### config.mk
export PLATFORM = asap7
export DESIGN_NAME = md_stall_ctrl_flat
export DESIGN_NICKNAME = d
export VERILOG_FILES = /design/src/rtl/md_stall_ctrl_pkg.sv /design/src/rtl/md_stall_ctrl_if.sv /design/src/rtl/md_stall_ctrl_class_dec.sv /design/src/rtl/md_stall_ctrl.sv /design/src/flat_wrapper.sv
export SDC_FILE = /design/constraint.sdc
export NUM_CORES = 1
export LEC_CHECK = 0
export ABC_AREA = 1
export ABC_CLOCK_PERIOD_IN_PS = 280
export BUFFER_PORTS_ARGS = -buffer_cell BUFx2_ASAP7_75t_R
export CORE_MARGIN = 0.75
export CORE_UTILIZATION = 33
export CORNER = WC
export CTS_CLUSTER_SIZE = 12
export DETAILED_ROUTE_END_ITERATION = 16
export GPL_TIMING_DRIVEN = 0
export HOLD_SLACK_MARGIN = 2.0
export PLACE_DENSITY = 0.77
export SETUP_SLACK_MARGIN = 10.0
export SLEW_MARGIN = 20
export SYNTH_ARGS = -nofsm -noshare
export SYNTH_HDL_FRONTEND = slang
export SYNTH_SLANG_ARGS = --single-unit
### constraint.sdc
# times in ps, capacitances in fF
create_clock -name clk -period 280 [get_ports clk]
set_input_delay 28 -clock clk [delete_from_list [all_inputs] [get_ports clk]]
set_output_delay 28 -clock clk [all_outputs]
set_load 3 [all_outputs]
### src/rtl/md_stall_ctrl_pkg.sv
// rtl/md_stall_ctrl_pkg.sv - shared opcode/funct constants and FSM encoding for the MDU stall controller
package md_stall_ctrl_pkg;

  localparam logic [5:0] SPECIAL = 6'b000000;
  localparam logic [5:0] F_MULT  = 6'b011000;
  localparam logic [5:0] F_MULTU = 6'b011001;
  localparam logic [5:0] F_DIV   = 6'b011010;
  localparam logic [5:0] F_DIVU  = 6'b011011;
  localparam logic [5:0] F_MFHI  = 6'b010000;
  localparam logic [5:0] F_MTHI  = 6'b010001;
  localparam logic [5:0] F_MFLO  = 6'b010010;
  localparam logic [5:0] F_MTLO  = 6'b010011;

  typedef enum logic [1:0] {
    ST_IDLE = 2'd0,
    ST_MULT = 2'd1,
    ST_DIV  = 2'd2
  } md_state_e;

endpackage

### src/rtl/md_stall_ctrl_if.sv
// rtl/md_stall_ctrl_if.sv - pipeline-side signal bundle of the MDU stall controller
interface md_stall_ctrl_if;

  logic [31:0] Instr_D;
  logic [31:0] Instr_E;
  logic        IntReq;
  logic        ExcReq;
  logic        mdu_busy;
  logic        md_start;
  logic        md_busy_exp;
  logic        stall_D;
  logic        proto_err;

  // pipeline / MDU side
  modport master (
    output Instr_D, Instr_E, IntReq, ExcReq, mdu_busy,
    input  md_start, md_busy_exp, stall_D, proto_err
  );

  // controller side
  modport slave (
    input  Instr_D, Instr_E, IntReq, ExcReq, mdu_busy,
    output md_start, md_busy_exp, stall_D, proto_err
  );

endinterface

### src/rtl/md_stall_ctrl_class_dec.sv
// rtl/md_stall_ctrl_class_dec.sv - classifies an instruction as MDU start / divide / HI-LO access
module md_class_dec
  import md_stall_ctrl_pkg::*;
(
  input  logic [31:0] instr,
  output logic        is_start,
  output logic        is_div,
  output logic        is_hilo
);

  logic [5:0] opcode;
  logic [5:0] funct;
  logic       special;
  logic       unused_fields;

  assign opcode  = instr[31:26];
  assign funct   = instr[5:0];
  assign special = (opcode == SPECIAL);

  // register fields play no part in the class decision
  assign unused_fields = ^instr[25:6];

  // mthi/mtlo touch HI/LO but never launch the MDU
  always_comb begin
    is_start = 1'b0;
    is_div   = 1'b0;
    is_hilo  = 1'b0;
    if (special) begin
      is_start = (funct == F_MULT) || (funct == F_MULTU) ||
                 (funct == F_DIV)  || (funct == F_DIVU);
      is_div   = (funct == F_DIV)  || (funct == F_DIVU);
      is_hilo  = is_start ||
                 (funct == F_MFHI) || (funct == F_MTHI) ||
                 (funct == F_MFLO) || (funct == F_MTLO);
    end
  end

endmodule

### src/rtl/md_stall_ctrl.sv
// rtl/md_stall_ctrl.sv - MDU start strobe, latency tracking, D-stage stall and busy cross-check
module md_stall_ctrl
  import md_stall_ctrl_pkg::*;
#(
  parameter int MULT_LAT = 5,
  parameter int DIV_LAT  = 10
) (
  input  logic                clk,
  input  logic                reset,
  md_stall_ctrl_if.slave      bus
);

  localparam logic [3:0] MULT_LD = 4'(MULT_LAT - 1);
  localparam logic [3:0] DIV_LD  = 4'(DIV_LAT - 1);

  md_state_e  state, state_n;
  logic [3:0] cnt, cnt_n;
  logic       perr, perr_n;

  logic e_start, e_div, e_hilo_unused;
  logic d_hilo, d_start_unused, d_div_unused;

  md_class_dec u_dec_e (
    .instr    (bus.Instr_E),
    .is_start (e_start),
    .is_div   (e_div),
    .is_hilo  (e_hilo_unused)
  );

  md_class_dec u_dec_d (
    .instr    (bus.Instr_D),
    .is_start (d_start_unused),
    .is_div   (d_div_unused),
    .is_hilo  (d_hilo)
  );

  // interrupts and exceptions suppress the launch but not an operation already running
  assign bus.md_start    = e_start & ~bus.IntReq & ~bus.ExcReq;
  assign bus.md_busy_exp = (state != ST_IDLE);
  assign bus.stall_D     = d_hilo & (bus.md_start | bus.md_busy_exp | bus.mdu_busy);
  assign bus.proto_err   = perr;

  // state, latency counter and sticky error flag
  always_ff @(posedge clk) begin
    if (reset) begin
      state <= ST_IDLE;
      cnt   <= 4'd0;
      perr  <= 1'b0;
    end else begin
      state <= state_n;
      cnt   <= cnt_n;
      perr  <= perr_n;
    end
  end

  // next state: a new start always wins, reloading even if the previous op is unfinished
  always_comb begin
    state_n = state;
    cnt_n   = cnt;
    perr_n  = perr;
    if (bus.mdu_busy != bus.md_busy_exp) begin
      perr_n = 1'b1;
    end
    if (bus.md_start) begin
      if (state != ST_IDLE) begin
        perr_n = 1'b1;
      end
      state_n = e_div ? ST_DIV : ST_MULT;
      cnt_n   = e_div ? DIV_LD : MULT_LD;
    end else if (state != ST_IDLE) begin
      if (cnt == 4'd0) begin
        state_n = ST_IDLE;
      end else begin
        cnt_n = cnt - 4'd1;
      end
    end
  end

endmodule

### src/flat_wrapper.sv
// flat-port wrapper written by rule: the top's interface ports become plain ports
module md_stall_ctrl_flat import md_stall_ctrl_pkg::*;
#(
  parameter int MULT_LAT = 5,
  parameter int DIV_LAT  = 10
)
  (clk, reset, bus_Instr_D, bus_Instr_E, bus_IntReq, bus_ExcReq, bus_mdu_busy, bus_md_start, bus_md_busy_exp, bus_stall_D, bus_proto_err);
  md_stall_ctrl_if bus_i ();
  input  logic clk;
  input  logic reset;
  input wire logic [$bits(bus_i.Instr_D)-1:0] bus_Instr_D;
  input wire logic [$bits(bus_i.Instr_E)-1:0] bus_Instr_E;
  input wire logic [$bits(bus_i.IntReq)-1:0] bus_IntReq;
  input wire logic [$bits(bus_i.ExcReq)-1:0] bus_ExcReq;
  input wire logic [$bits(bus_i.mdu_busy)-1:0] bus_mdu_busy;
  output wire logic [$bits(bus_i.md_start)-1:0] bus_md_start;
  output wire logic [$bits(bus_i.md_busy_exp)-1:0] bus_md_busy_exp;
  output wire logic [$bits(bus_i.stall_D)-1:0] bus_stall_D;
  output wire logic [$bits(bus_i.proto_err)-1:0] bus_proto_err;
  assign bus_i.Instr_D = bus_Instr_D;
  assign bus_i.Instr_E = bus_Instr_E;
  assign bus_i.IntReq = bus_IntReq;
  assign bus_i.ExcReq = bus_ExcReq;
  assign bus_i.mdu_busy = bus_mdu_busy;
  assign bus_md_start = bus_i.md_start;
  assign bus_md_busy_exp = bus_i.md_busy_exp;
  assign bus_stall_D = bus_i.stall_D;
  assign bus_proto_err = bus_i.proto_err;
  md_stall_ctrl #(.MULT_LAT(MULT_LAT), .DIV_LAT(DIV_LAT)) u_core (.clk(clk), .reset(reset), .bus(bus_i));
endmodule
### Yosys cells after proc, flatten, opt, wreduce, memory -nomap -nowiden

Cells that the tools add are included.

* logic and storage cells: 58
* output and inout bits: 4
* bits of input ports: 69
* register bits after elaboration: 7

* bitwise logic cells: 7
* add/subtract/negate cells: 1
* reduce and logical (&&, ||, !) cells: 19
* equal/unequal tests: 14
* muxes and demuxes: 14

Operators with widths (number)
* 6-bit by 5-bit == test with 1-bit output, second input constant: 12
* 4-bit 2-to-1 mux: 4
* 6-bit zero test: 2
* 1-bit logical OR: 11
* 2-bit 2-to-1 mux: 4
* 1-bit 2-to-1 mux: 6
* 2-bit nonzero test: 3
* 4-bit zero test: 1
* 2-bit AND reduction: 2
* 4-bit by 1-bit subtractor with 4-bit output, second input constant: 1
* 1-bit AND: 3
* 2-bit by 1-bit != test with 1-bit output, second input constant: 1
* 1-bit inverter: 2
* 1-bit bitwise OR: 2
* 1-bit != test: 1

### Logic depth before layout (Yosys ltp)

Gate-level depths: netlist (run 1).

* word-level depth: 10
* gate-level depth with buffers: 8
* depth with buffers taken out: 8

### Modules after synthesis

A second synthesis (run 1) with hierarchy kept.

* cell total of the unflattened synthesis: 84
* area total of the unflattened synthesis: 9.856 sq um

By module, submodules not included
* md_stall_ctrl: cells each 56, area each 7.086 sq um, times used 1, sequential area each 2.041 sq um
* md_class_dec: cells each 14, area each 1.385 sq um, times used 2, sequential area each 0.000 sq um

### Worst setup path after synthesis (run 1)

OpenSTA, ideal clock, no wires.

* path kind: reg2reg
* start: register u_core.cnt[1]
* end: register u_core.cnt[3]
* required time: 250.1 ps
* stages on the path, launching flop included: 7
* arrival: 272.3 ps
* clock period less this slack: 302.3 ps
* slack: -22.3 ps
* buffers on the path: 0
* library setup time: 29.9 ps
* cells stage by stage: DFFHQNx1 NAND3x1 OAI21x1 OAI21x1 AND2x2 NAND2x1 AOI21x1

* longest elaborated chain between the ends: 4
* elaborated cells between the ends (all ways): 7
* those cells by class: add/sub: 1; eq/ne: 1; mux: 3; reduce/logical: 2

Ends and longest elaborated chain
* start: declaration: line md_stall_ctrl.sv:17 `logic [3:0] cnt, cnt_n;`
* start signal: assignment: line md_stall_ctrl.sv:51 `cnt <= cnt_n;`
* 4-bit by 1-bit subtractor with 4-bit output: line md_stall_ctrl.sv:74 `cnt_n = cnt - 4'd1;`
* 4-bit 2-to-1 mux: line md_stall_ctrl.sv:71 `if (cnt == 4'd0) begin`
* 4-bit 2-to-1 mux: line md_stall_ctrl.sv:70 `end else if (state != ST_IDLE) begin`
* 4-bit 2-to-1 mux: line md_stall_ctrl.sv:64 `if (bus.md_start) begin`

Several ways; a longest one is shown, not always the timed one. The select of a mux whose other input is x is not followed.
A chain may end at the register's enable or synchronous reset.

### Worst setup path after layout (run 1)

* start: register u_core.cnt[0]
* end: register u_core.cnt[0]

The elaborated chain is that of the path after synthesis.

==> impl_metrics.csv, run 1 <==
group,metric,value,unit
floorplanning,ios,73,
yosys,synth_area_per_cell,0.120,um^2
clock_network,cts.path.max_buffers,2,
critical_path,crit_slowest_cell,"DFFHQNx1",
yosys,synth_area,8.97,um^2
sta,fin_crit,301,ps
detailed_routing,dr.pass1.iters,2,
critical_path,cp_cell_sequence,"NAND3x1 -> OAI21x1 -> BUFx6f -> OR3x1 -> AOI21x1",
placed_design,place_inst,140,
placed_design,gp_congestion,0.458,
global_routing,grt_usage,4.97,%
critical_path,cp_data_arrival_time,338,ps
cells_and_area,stdcell_count,154,
detailed_routing,wl_m4,15,um
detailed_routing,drc,0,
clock_network,clkTransAtPathRegs,24,ps
critical_path,cp_slowest_stage_delay,91,ps
floorplanning,start_util,33.7,%
sta,setup_slack,-21.1,ps
cells_and_area,fillers,144,
yosys,syn_inst,75,
cells_and_area,diodes,0,
placed_design,dp_hpwl,140,um
floorplanning,core_area,26.6,um^2
outcome,violations,"negative setup slack",
cells_and_area,post-route-util,49.9,%
power,leakage,0.175,uW
critical_path,critPathCaptureType,"flip-flop",
sta,relSlewSlack,75.9,%
detailed_routing,m3_length,83,um
sta,fin_crit_sh,108,%
global_routing,grt_pass1_wl,283,um
floorplanning,rows,19,
flow_run,cap_viol_max_count,0,
hold_path,hold_path_class,"input pin to flip-flop",
clock_network,cts_tree,"built",
critical_path,r2r_start,"u_core.cnt[0]$_SDFFE_PP0P_",
sta,finalClockSkew,3.31,ps
yosys,netlist_top_cells_area,"DFFHQNx1, NAND2x2, AOI21x1, OAI21x1, NOR2x1",
floorplanning,fp.dieW,6.71,um
detailed_routing,vias,753,
sta,slew_violations,0,
sta,setup_viol,5,
sta,hold_viol_final,0,
placed_design,io_buffers,27,
detailed_routing,drtIter0Drc,7,
cells_and_area,layout_common_cells,"BUFx2, INVx1, AOI21x1",
floorplanning,fp.dieH,6.71,um
cells_and_area,stdcell_area,13.3,um^2
yosys,ys_types,18,
critical_path,startpoint,"u_core.cnt[0]$_SDFFE_PP0P_",
global_routing,grt_pass1_vias,788,
yosys,synth_top_cell_by_area,"DFFHQNx1",
detailed_routing,routed.top_layer,"M5",
clock_network,clockRootBuffer,"BUFx2",
critical_path,start_kind,"flip-flop",
sta,fmax,3320,MHz
outcome,outcome,"finished with violations",
critical_path,critical_path_required,317,ps
detailed_routing,wl_m2,55,um
cells_and_area,final_common_cell,"BUFx2",
global_routing,overflow,0,
detailed_routing,wire_per_inst,1.09,um
placed_design,placed_area,12.0,um^2
clock_network,cts-htree-levels,1,
clock_network,clock-sinks,7,
yosys,synth_fp_nets,144,
yosys,ys_warn_count,1,
critical_path,critical_path.max_fanout,4,
sta,rsz0062_at_grt,"true",
global_routing,grt_max_degree,8,
power,power.density,4150,nW/um^2
yosys,synth_top_area_share,22.8,%
floorplanning,die-area,45.1,um^2
cells_and_area,syn2layout_area_growth,48.0,%
critical_path,crit_type,"flip-flop to flip-flop",
power,vdd_drop_max,2.65,mV
detailed_routing,wirelength,168,um
detailed_routing,vias_per_cell,4.89,
yosys,synth-seq-area-share,22.8,%
clock_network,cts_buffers,3,
clock_network,clk-insertion-delay-late,55,ps
yosys,synth_seq_cells,7,
sta,holdWs,3.99,ps
sta,worst_pin_slew,77.2,ps
hold_path,holdCritStartpoint,"reset",
detailed_routing,antenna_left,0,
cells_and_area,drive_gt1_share,53.4,%
cells_and_area,finalNetCount,186,
where the power goes:
group	leakage, uW	total [uW]	internal (uW)	switching [uW]
logic	0.153	11.4	5.58	5.71
registers	0.0180	23.7	23.5	0.170
clock network	0.00377	19.9	11.2	8.71
total	0.175	55.1	40.3	14.6
registers in the layout, indices dropped and copies added (netlist names):
register and cells:
u_core.cnt 4, u_core.state 2, u_core.bus.proto_err 1
synth_stat cells, drive strengths merged:
library cell   n
BUF            1
AND2           6
AND3           1
NOR3           1
AO21           1
NAND3          3
OR4            2
OAI21          6
AOI21          8
NAND2         11
OR3            6
NOR2          11
INV           11
DFFHQN         7
through the flow:
step | total power [uW] | setup slack, ps | setup TNS [ps]
after floorplan | 29.7 | -20.8 | -35.3
after global placement | 35.7 | -36.3 | -103
after detailed placement | 36.0 | -39.5 | -124
after CTS | 55.0 | -15.1 | -48.0
after global routing | 56.6 | -30.8 | -138
final | 55.1 | -21.1 | -75.1
worst max-delay path: cells and delay by family, from the launching register on:
| family | cells | cell delay, ps |
|---|---|---|
| buf+inv | 1 | 38 |
| flops | 1 | 91 |
| simple gates | 2 | 94 |
| compound gates | 2 | 60 |
repair_timing:
action	in CTS	in global routing
endpoints found under the setup margin	7	8
setup buffers	8	2
pin swaps	6	8
hold buffers	0	0
resized for setup	3	4
cell families (layout without fill, tap and decap cells):
kind of cell | count (synthesis) | count (layout) | share of synthesized area (%)
flip-flops | 7 | 7 | 22.8
buffers and inverters | 12 | 53 | 6.67
AND/OR/NAND/NOR | 41 | 41 | 51.4
AO/OA/AOI/OAI | 15 | 15 | 19.2
layout make-up:
| class | count | area, um^2 | share of cell area, % |
|---|---|---|---|
| Buffer | 1 | 0.0729 | 0.549 |
| Clock buffer | 4 | 0.292 | 2.20 |
| Inverter | 11 | 0.525 | 3.96 |
| Multi-Input combinational cell | 56 | 6.33 | 47.7 |
| Sequential cell | 7 | 2.04 | 15.4 |
| Tap cell | 38 | 1.11 | 8.35 |
| Timing Repair Buffer | 37 | 2.90 | 21.9 |
final timing paths:
path / end / slack, ps / cells after the start
worst min-delay path: u_core.cnt[0]$_SDFFE_PP0P_ / 4 / 2
worst max register to register: u_core.cnt[0]$_SDFFE_PP0P_ / -21 / 5
worst max-delay path: u_core.cnt[0]$_SDFFE_PP0P_ / -21 / 5
worst min register to register: u_core.bus.proto_err$_SDFF_PP0_ / 79 / 1
layer usage:
| metal | vias to the layer above | track usage [%] |
|---|---|---|
| M7 | - | 0 |
| M6 | 0 | 0 |
| M5 | 0 | 2.03 |
| M4 | 15 | 1.86 |
| M3 | 45 | 11.1 |
| M2 | 369 | 9.12 |
| M1 | 324 | - |
Power figures use the tool's default switching activity.
==> run 2, diff against run 1 <==
- CELL_PAD_IN_SITES_DETAIL_PLACEMENT: default -> 0
- CELL_PAD_IN_SITES_GLOBAL_PLACEMENT: default -> 1
- CORE_UTILIZATION: 33 -> 22
- PLACE_DENSITY: 0.77 -> 0.74
==> impl_metrics.csv, run 2 (same netlist as run 1, synthesis figures left out) <==
group,metric,value,unit
critical_path,r2r_start,"u_core.state[0]$_SDFFE_PP0P_",
sta,holdWs,6.95,ps
placed_design,place_inst,148,
critical_path,reg2reg_to,"u_core.cnt[1]$_SDFFE_PP0P_",
detailed_routing,drtIter0Drc,10,
detailed_routing,wire_per_inst,0.994,um
floorplanning,core_area,39.6,um^2
cells_and_area,final_common_cell,"BUFx2",
detailed_routing,dr.pass1.iters,2,
global_routing,grt_max_degree,8,
power,vdd_drop_max,1.48,mV
sta,fmax,3420,MHz
sta,setup_viol,4,
critical_path,critical_path_required,252,ps
detailed_routing,vias_per_cell,4.54,
sta,setup_slack,-12.4,ps
floorplanning,fp.dieH,7.88,um
cells_and_area,stdcell_count,161,
critical_path,critical_path.max_fanout,4,
power,power.density,4100,nW/um^2
cells_and_area,largest_register_ffs,4,
hold_path,whs_path_depth,2,
floorplanning,fp.dieW,7.88,um
outcome,outcome,"finished with violations",
power,leakage,0.167,uW
critical_path,crit_type,"flip-flop to primary output",
sta,finalClockSkew,3.78,ps
detailed_routing,wirelength,160,um
floorplanning,rows,23,
global_routing,grt_pass1_wl,281,um
cells_and_area,finalNetCount,185,
clock_network,cts.path.max_buffers,2,
critical_path,timing.reg2reg.setup_slack,-8,ps
global_routing,overflow,0,
placed_design,dp_hpwl,141,um
global_routing,grt_pass1_vias,819,
clock_network,clkTransAtPathRegs,23,ps
global_routing,grt_usage,3.65,%
critical_path,startpoint,"u_core.state[0]$_SDFFE_PP0P_",
hold_path,holdCritStartpoint,"reset",
cells_and_area,regMostFlops,"u_core.cnt",
critical_path,critPathCaptureType,"primary output",
cells_and_area,diodes,0,
cells_and_area,stdcell_area,13.3,um^2
critical_path,start_kind,"flip-flop",
outcome,violations,"negative setup slack",
sta,worst_pin_slew,79.9,ps
critical_path,cp_data_arrival_time,264,ps
clock_network,cts_buffers,3,
floorplanning,ios,73,
clock_network,cts-htree-levels,1,
floorplanning,start_util,22.7,%
cells_and_area,syn2layout_area_growth,48.8,%
detailed_routing,drc,0,
flow_run,cap_viol_max_count,0,
sta,fin_crit_sh,104,%
clock_network,cts_tree,"built",
placed_design,placed_area,12.3,um^2
hold_path,hold_path_class,"input pin to flip-flop",
clock_network,clk-insertion-delay-late,55,ps
cells_and_area,post-route-util,33.7,%
cells_and_area,drive_gt1_share,53.9,%
cells_and_area,layout_common_cells,"BUFx2, INVx1, AOI21x1",
placed_design,gp_congestion,0.481,
critical_path,ff2ff_path_depth,5,
detailed_routing,vias,731,
sta,rsz0062_at_grt,"true",
clock_network,clockRootBuffer,"BUFx2",
cells_and_area,fillers,199,
sta,hold_viol_final,0,
power,p_total,54.7,uW
sta,fin_crit,292,ps
sta,slew_violations,0,
detailed_routing,antenna_left,0,
placed_design,io_buffers,27,
hold_path,min_to,"u_core.cnt[3]$_SDFFE_PP0P_",
floorplanning,die-area,62.2,um^2
clock_network,clock-sinks,7,
sta,relSlewSlack,75.0,%
clock_network,ctsHoldBuffers,0,
[run 2: cell count changes in the layout (fill, tap and decap cells not counted), sizes merged]
cell,change
BUF,-1
[run 2: area by class of cell]
cell class	count	area (um^2)	area share (%)
sequential	7	2.04	15.3
tap	46	1.34	10.1
buffer	1	0.0729	0.546
clock buffer	4	0.292	2.19
timing repair buffer	36	2.68	20.1
inverter	11	0.525	3.93
multi-input combinational	56	6.39	47.9
[run 2: critical path, cell delays in order (launching register included)]
cell,delay [ps]
DFFHQNx1,92
NAND2x2,37
NOR2x1,27
AOI21x1,19
BUFx3,33
[run 2: repair_timing]
item | CTS | global route
pin swaps | 8 | 5
endpoints found under the setup margin | 7 | 8
gates cloned | 0 | 0
setup buffers | 9 | 0
gates resized for setup | 3 | 0
endpoints found under the hold margin | 0 | 0
[run 2: per-layer routing]
metal	vias up	wire, um	global-route usage [%]
M1	322	-	-
M5	0	16	1.70
M2	353	58	6.87
M7	-	0	0
M6	0	0	0
M3	36	73	6.99
M4	20	11	2.45
[run 2: stage by stage]
stage	setup WS, ps	setup TNS, ps
floorplan	-20.8	-35.3
global placement	-39.4	-119
detailed placement	-40.9	-128
CTS	-15.8	-29.4
global route	-25.8	-96.9
finish	-12.4	-28.7
[run 2: worst max-delay path by stage]
stage                            endpoint  slack, ps  cells past startpoint
2_1_floorplan  u_core.cnt[3]$_SDFFE_PP0P_        -21                      6
3_3_place_gp   u_core.cnt[3]$_SDFFE_PP0P_        -39                      6
3_5_place_dp   u_core.cnt[3]$_SDFFE_PP0P_        -41                      6
4_1_cts                       bus_stall_D        -16                      4
5_1_grt                       bus_stall_D        -26                      4
6_report                      bus_stall_D        -12                      4
[run 2: report_power, final]
part,internal [uW],total [uW],switching [uW]
sequential,23.6,23.7,0.176
combinational,5.58,11.4,5.67
clock,11.2,19.5,8.35
==> run 3, diff against run 2 <==
- ABC_AREA: 1 -> default
- CORE_UTILIZATION: 22 -> 18
- PLACE_DENSITY: 0.74 -> 0.75
==> impl_metrics.csv, run 3 <==
group,metric,value,unit
power,combPwrFrac,16.2,%
floorplanning,fp.dieW,7.53,um
clock_network,clock-sinks,7,
floorplanning,fp.dieH,7.53,um
clock_network,cts_buffers,3,
cells_and_area,finalNetCount,169,
critical_path,crit_type,"input pin to primary output",
outcome,violations,"negative setup slack",
clock_network,clockRootBuffer,"BUFx2",
floorplanning,ios,73,
power,power.switching,11.8,uW
detailed_routing,vias,640,
yosys,synth_top_area_share,31.2,%
sta,setup_slack,-12.8,ps
critical_path,cp_data_arrival_time,265,ps
sta,finalClockSkew,2.72,ps
cells_and_area,fillers,187,
placed_design,io_buffers,27,
critical_path,timing.reg2reg.setup_slack,-11,ps
yosys,netlist_top_cells_area,"DFFHQNx1, OR4x1, INVx1, AOI21x1, OR3x1",
power,vdd_drop_max,0.998,mV
yosys,synth_commonest_cells,"INVx1, DFFHQNx1, OR4x1, AOI21x1, OR3x1",
cells_and_area,drive_gt1_share,56.6,%
critical_path,critPathCaptureType,"primary output",
placed_design,gp_congestion,0.496,
power,power.density,4610,nW/um^2
yosys,synth_area,6.55,um^2
clock_network,cts.path.max_buffers,2,
sta,holdWs,16.8,ps
detailed_routing,antenna_left,0,
cells_and_area,layout_common_cells,"BUFx2, INVx1, DFFHQNx1",
detailed_routing,wl_m2,55,um
placed_design,place_inst,129,
yosys,synth_area_per_cell,0.113,um^2
detailed_routing,m3_length,73,um
yosys,synth_top_cell_by_area,"DFFHQNx1",
detailed_routing,wl_m4,20,um
global_routing,grt_pass1_wl,269,um
critical_path,r2r_start,"u_core.state[1]$_SDFFE_PP0P_",
sta,totalNegativeSetupSlack,-27.0,ps
sta,fmax,3420,MHz
critical_path,reg2reg_to,"u_core.cnt[1]$_SDFFE_PP0P_",
detailed_routing,wirelength,155,um
cells_and_area,multi_input_area,3.91,um^2
critical_path,critical_path.max_fanout,1,
detailed_routing,drc,0,
power,switching_share,22.8,%
yosys,yosysMostFrequentCell,"INVx1",
power,p_clk_share,37.7,%
sta,fin_crit_sh,105,%
yosys,syn_inst,58,
critical_path,startpoint,"bus_Instr_D[5]",
hold_path,holdCritStartpoint,"bus_Instr_E[1]",
yosys,synth-main-ff-cell,"DFFHQNx1",
power,seqPwrFrac,46.1,%
detailed_routing,dr.pass1.iters,2,
hold_path,min_to,"u_core.state[0]$_SDFFE_PP0P_",
hold_path,hold_path_class,"input pin to flip-flop",
clock_network,clk-insertion-delay-late,54,ps
cells_and_area,regMostFlops,"u_core.cnt",
detailed_routing,vias_per_cell,4.48,
yosys,ys_types,21,
clock_network,clkTransAtPathRegs,22,ps
critical_path,ff2ff_path_depth,4,
sta,slew_violations,0,
cells_and_area,regArea,2.04,um^2
cells_and_area,stdcell_count,143,
critical_path,start_kind,"input pin",
cells_and_area,syn2layout_area_growth,71.1,%
clock_network,cts-htree-levels,1,
placed_design,placed_area,9.81,um^2
power,p_int,39.7,uW
yosys,ys_warn_count,1,
clock_network,cts_tree,"built",
cells_and_area,largest_register_ffs,4,
floorplanning,die-area,56.7,um^2
cells_and_area,stdcell_area,11.2,um^2
sta,relSlewSlack,78.5,%
cells_and_area,diodes,0,
yosys,synth_fp_nets,127,
global_routing,grt_pass1_vias,713,
critical_path,critical_path_required,252,ps
placed_design,dp_hpwl,125,um
global_routing,overflow,0,
floorplanning,start_util,18.4,%
floorplanning,core_area,35.6,um^2
sta,fin_crit,293,ps
outcome,outcome,"finished with violations",
flow_run,cap_viol_max_count,0,
sta,hold_viol_final,0,
detailed_routing,wire_per_inst,1.08,um
sta,worst_pin_slew,68.9,ps
yosys,synthArstFlopShare,0,%
detailed_routing,drtIter0Drc,12,
global_routing,grt_usage,3.82,%
global_routing,grt_max_degree,6,
detailed_routing,routed.top_layer,"M5",
placed_design,dp_slack,-34.2,ps
sta,rsz0062_at_grt,"true",
floorplanning,rows,22,
power,leakage,0.150,uW
sta,setup_viol,4,
hold_path,whs_path_depth,3,
cells_and_area,final_common_cell,"BUFx2",
yosys,synth_seq_cells,7,
yosys,synth-seq-area-share,31.2,%
-- run 3: cell type report --
| cell class | count | area share (%) |
|---|---|---|
| well taps | 44 | 11.5 |
| flip-flops and latches | 7 | 18.2 |
| clock buffers | 4 | 2.60 |
| inverters | 13 | 5.60 |
| repair buffers | 39 | 26.6 |
| multi-input cells | 35 | 34.9 |
| plain buffers | 1 | 0.651 |
-- run 3: power groups by stage --
stage          Sequential, uW  Clock [uW]  Combinational [uW]
4_1_cts                  23.8        19.8                8.01
6_report                 23.8        19.4                8.35
3_3_place_gp             24.5           0                7.30
3_5_place_dp             24.5           0                7.43
2_1_floorplan            24.5           0                2.42
5_1_grt                  23.8        20.7                8.89
-- run 3: layer usage --
layer / global-route usage [%] / vias up
M1: - / 281
M2: 6.09 / 315
M3: 7.83 / 36
M4: 2.99 / 8
M5: 1.85 / 0
M6: 0 / 0
M7: 0 / -
-- run 3: cell families (layout without fill, tap and decap cells) --
kind of cell | count (synthesis) | after routing | synth area share [%]
AND/OR/NAND/NOR | 22 | 22 | 31.4
buffers and inverters | 16 | 57 | 12.7
AO/OA/AOI/OAI | 12 | 12 | 22.3
flip-flops | 7 | 7 | 31.2
XOR/XNOR | 1 | 1 | 2.45
-- run 3: per-stage QoR --
stage               util [%]  total power [uW]
floorplan                  -              26.9
global placement        27.6              31.8
detailed placement      27.6              32.0
CTS                     30.5              51.6
global route            31.4              53.4
finish                  31.4              51.6
-- run 3: what timing repair did --
action | in CTS | in global routing
hold buffers | 1 | 0
setup endpoints to repair | 6 | 9
resized for setup | 7 | 5
setup buffers | 8 | 3
hold endpoints to repair | 3 | 0
pin swaps | 8 | 4
-- run 3: worst max-delay path, stage by stage --
cell     delay [ps]
BUFx3            21
OR4x1            58
OR3x1            43
OR4x1            60
AOI21x1          21
BUFx3            33
-- run 3: how the worst max path moves through the flow --
stage | endpoint | slack (ps) | cells after the start
floorplan | u_core.cnt[1]$_SDFFE_PP0P_ | -18 | 4
CTS | bus_stall_D | -16 | 5
global route | bus_stall_D | -24 | 5
finish | bus_stall_D | -13 | 6
global placement | u_core.cnt[2]$_SDFFE_PP0P_ | -33 | 6
detailed placement | u_core.cnt[2]$_SDFFE_PP0P_ | -34 | 6
